`src/rtl/a1_y_mult_iter.sv`:
```
// a1_y_mult_iter: iterative unsigned a1*y multiplier, one DIGIT_W-bit slice of y per clock.
// The product drops its top 9 bits on output; o_ovf flags when any of them were set.
module a1_y_mult_iter #(
   parameter int MAN_WIDTH = 52,
   parameter int RNE       = 2,
   parameter int RNE1      = 49,
   parameter int DIGIT_W   = 17,
   localparam int A_W       = MAN_WIDTH + 1 + RNE,
   localparam int P_W       = A_W + RNE1,
   localparam int O_W       = P_W - 9,
   localparam int NUM_STEPS = (RNE1 + DIGIT_W - 1) / DIGIT_W
) (
   input  logic           i_clk,
   input  logic           i_rst_n,
   input  logic           i_valid,
   output logic           o_ready,
   input  logic [A_W-1:0]  i_a1,
   input  logic [RNE1-1:0] i_y,
   output logic           o_valid,
   input  logic           i_ready,
   output logic [O_W-1:0]  o_a1_y_rne1_dlt9zeros,
   output logic           o_ovf
);
   localparam int Y_W   = NUM_STEPS * DIGIT_W;
   localparam int CNT_W = NUM_STEPS > 1 ? $clog2(NUM_STEPS) : 1;

   typedef enum logic [1:0] {IDLE, MUL, DONE} state_t;

   state_t           state, state_n;
   logic [CNT_W-1:0] cnt;
   logic [A_W-1:0]   a1_r;
   logic [Y_W-1:0]   y_r, y_sh;
   logic [P_W-1:0]   acc, acc_n, part;
   logic [DIGIT_W-1:0] digit;
   logic             last;

   // y is zero-extended to whole digits, so the top partial digit reads zeros above RNE1-1
   always_comb begin
      y_sh    = y_r >> (DIGIT_W * cnt);
      digit   = y_sh[DIGIT_W-1:0];
      part    = ({{(P_W-A_W){1'b0}}, a1_r} * {{(P_W-DIGIT_W){1'b0}}, digit}) << (DIGIT_W * cnt);
      acc_n   = acc + part;
      last    = cnt == CNT_W'(NUM_STEPS - 1);
      o_ready = state == IDLE;
      o_valid = state == DONE;
      state_n = state == IDLE ? (i_valid ? MUL : IDLE) :
                state == MUL  ? (last ? DONE : MUL) :
                                (i_ready ? IDLE : DONE);
   end

   always_ff @(posedge i_clk or negedge i_rst_n) begin
      if (!i_rst_n) begin
         state                 <= IDLE;
         cnt                   <= '0;
         a1_r                  <= '0;
         y_r                   <= '0;
         acc                   <= '0;
         o_a1_y_rne1_dlt9zeros <= '0;
         o_ovf                 <= 1'b0;
      end else begin
         state <= state_n;
         if (state == IDLE && i_valid) begin
            a1_r <= i_a1;
            y_r  <= Y_W'(i_y);
            acc  <= '0;
            cnt  <= '0;
         end
         if (state == MUL) begin
            acc <= acc_n;
            cnt <= last ? cnt : cnt + 1'b1;
            // outputs load once per product so they hold between results
            if (last) begin
               o_a1_y_rne1_dlt9zeros <= acc_n[O_W-1:0];
               o_ovf                 <= |acc_n[P_W-1:O_W];
            end
         end
      end
   end
endmodule

```
`config.mk`:
```
export PLATFORM = ihp-sg13g2
export DESIGN_NAME = a1_y_mult_iter
export DESIGN_NICKNAME = d
export VERILOG_FILES = /design/src/rtl/a1_y_mult_iter.sv
export SDC_FILE = /design/constraint.sdc
export NUM_CORES = 2
export LEC_CHECK = 0
export ABC_AREA = 1
export BUFFER_PORTS_ARGS = -buffer_cell sg13g2_buf_2
export CAP_MARGIN = 20
export CORE_ASPECT_RATIO = 0.8
export CORE_MARGIN = 18
export CORE_UTILIZATION = 55
export DETAILED_ROUTE_END_ITERATION = 10
export MAX_ROUTING_LAYER = Metal4
export PLACE_DENSITY = 0.72
export SLEW_MARGIN = 15
export SYNTH_ARGS = -nofsm -noshare
export SYNTH_HDL_FRONTEND = slang
export SYNTH_SLANG_ARGS = --single-unit
```
`constraint.sdc`:
```
create_clock -name i_clk -period 9.4 [get_ports i_clk]
set_input_delay 1.88 -clock i_clk [delete_from_list [all_inputs] [get_ports i_clk]]
set_output_delay 1.88 -clock i_clk [all_outputs]
set_load 0.01 [all_outputs]
```
==> impl_results.md <==
* Most area-hungry cell type in the Yosys netlist: dfrbpq_1
* CP Launch Point: cnt[0]
* CP Capture Type: flop
* Crit path kind: flop to flop
* Vias at 52.4k
* Hold WC Path Type: flop to flop
* Max-cap viol count at 0
* Antenna violation net count after detailed routing at 0
* Area added between synthesis and finish at 3.50%
* CTS sink cnt at 308
* Syn_area_per_cell at 11.2 µm²
* Rows at 97
* CTS clk-pin slew, worst paths at 0.03 ns
* Vias in the first global route at 51.6k
* DR vias/cell at 6.10
* Root Driver: buf_16
* FMAX at 123 MHz
* Yosys top cell area share at 16.2%
* 1st-iter DRT viols at 3326
* Final setup fails at 0
* R2r startpoint: cnt[0]
* RSZ-0062 raised after global routing: no
* Final nets at 8688
* Post-route minimum period at 8.16 ns
* # diodes at 0
* CTS tree: built
* Clock buffer count from CTS at 48
* Setup TNS at 0 ns
* Top cells by area, synth: dfrbpq_1 (16%), xor2_1 (15%), nand2_1 (11%)
* Hold Path Stages at 2
* Max clock buf depth at 3
* CP max FO at 8
* Mapped Area at 93000 µm²
* Sequential fraction of the synthesis area at 16.2%
* Die Area at 200000 µm²
* Slew Limit Fails at 0
* Synth unique cells at 38
* # Taps at 0
* Hold-fix buffers at CTS at 0
* Die Ht at 404 µm
* Non-Filler Instances at 8581
* Global-route wire length before repair at 339000 µm
* DR pass1 iterations at 5
* Hold endpoint: o_a1_y_rne1_dlt9zeros[14]
* Yosys reg bits at 308
* Die Width at 496 µm
* Placed insts at 8530
* FF-to-FF setup slack at 1.24 ns
* H-tree depth at 3
* I/O Buffers at 205
* Max-fanout violation count at 0
* Filler Cells Inserted at 10.1k
* Most used cell, CP: nand2_2
* Max stage delay on crit path at 0.38 ns
* R2R depth at 74
* Grt total ovfl at 0
* Synth warn at 1
* Post_cts resized at 0
* Gpl congestion at 0.682
* Largest net degree at the start of global routing at 9
* Worst r2r dst: o_ovf
* Initial Util at 55.2%
* Final worst-path cycle share at 86.8%
* Data arrival, critical path at 8.35 ns
* Syn_nets at 8406
* Slew Limit Headroom at 68.6%
* I/O pin count at 206
* Crit path max-delay cell type: nor2_1
* Final clock skew at 0.0237 ns
* Worst Setup Start Kind: flop
* Critical Path RT at 9.59 ns
* Min-delay src: o_a1_y_rne1_dlt9zeros[14]
* DP HPWL at 192000 µm
* Worst slew pin tran at 0.787 ns
* Tot GR Track Use at 19.0%
* Share of cells above drive strength 1 at 8.38%
* Routed WL at 222000 µm
* DR DRC count at 0
* Core area at 168000 µm²
* Final Hold Fails at 0
* WL per Instance at 25.8 µm
* Synth Instances at 8298
* Initial antenna violation count at 1
* Postcts setup bufs at 0
* Worst-Skew Late Latency at 0.31 ns
* Outcome: finished clean
-- metrics by stage --
step	setup WS [ns]	cell area [µm²]	util (%)	hold slack (ns)
detailed placement	1.41	94000	55.8	0.280
finish	1.24	96300	57.2	0.285
global placement	1.62	94000	55.8	0.280
CTS	1.39	96300	57.2	0.288
floorplan	3.34	93000	-	0.267
global route	0.504	96300	57.2	0.299
-- sequential cells by signal, indices dropped and copies added, names as in the netlist --
| name | flops |
|---|---|
| cnt | 2 |
| y_r | 49 |
| o_a1_y_rne1_dlt9zeros | 95 |
| state | 2 |
| o_ovf | 1 |
| acc | 104 |
| a1_r | 55 |
-- cell usage in the layout (no fill, tap or decap), types with 11 or more instances in the layout --
cell type	n
nor2b_2	11
xnor2_1	634
a22oi_1	35
nand2_2	323
o21ai_1	466
xor2_1	971
buf_1	404
buf_16	49
inv_1	576
and2_1	312
nand2b_2	14
a21oi_2	15
a21o_1	372
nor2b_1	252
mux2_1	49
nor2_2	61
nand2_1	1398
inv_2	30
nand3_1	232
or2_1	12
nand2b_1	220
a21oi_1	557
dfrbpq_1	308
nor2_1	1032
buf_2	205
-- layout make-up --
cell class | count | area, µm² | share of cell area, %
repair buffers | 609 | 4790 | 4.98
multi-input cells | 7004 | 70700 | 73.5
flip-flops and latches | 308 | 15100 | 15.7
inverters | 609 | 3420 | 3.55
clock inverters | 2 | 14.5 | 0.0151
clock buffers | 49 | 2220 | 2.31
-- cell families after synthesis --
family / count (synthesis) / share of synthesized area (%)
and+or+nand+nor: 3899 / 34.2
buffers and inverters: 986 / 7.73
DFF: 308 / 16.2
AOI/OAI and AO/OA: 1451 / 15.8
muxes: 49 / 0.956
xor gates and xnor gates: 1605 / 25.0
-- per-layer routing --
layer,part of all wire [%],wire length (µm),global-route usage [%],up-vias
Metal4,5.0,11200,0.329,0
Metal5,0,0,-,-
Metal1,-,-,-,26800
Metal3,47,103000,24.1,1637
Metal2,48,107000,31.6,24000
-- worst max path at each step --
| stage | to | slack, ns | depth (start not counted) |
|---|---|---|---|
| floorplan | o_ovf | 3.34 | 79 |
| global placement | o_ovf | 1.62 | 75 |
| detailed placement | o_ovf | 1.41 | 81 |
| CTS | o_ovf | 1.39 | 81 |
| global route | o_ovf | 0.50 | 83 |
| finish | o_ovf | 1.24 | 74 |
-- worst max-delay path, delay by kind of cell (launching register included) --
family | cells | cell delay (ns)
AOI/OAI and AO/OA | 2 | 0.21
xor gates and xnor gates | 13 | 2.11
buffers and inverters | 6 | 1.26
DFF | 1 | 0.21
and+or+nand+nor | 53 | 4.27
-- cells in the mapped netlist, drive strengths merged --
cell,count
xor2,971
nor4,2
or2,12
a22oi,35
nor2,1093
a221oi,6
o21ai,466
nand3,232
mux2,49
nand3b,10
a21o,372
and3,4
inv,609
nand4,3
and2,313
a21oi,572
nor2b,263
nand2b,234
buf,377
dfrbpq,308
xnor2,634
nor3,12
nand2,1721
Power is not shown: default switching activity piles up to over one toggle a cycle in this logic, so the estimate is an artifact.
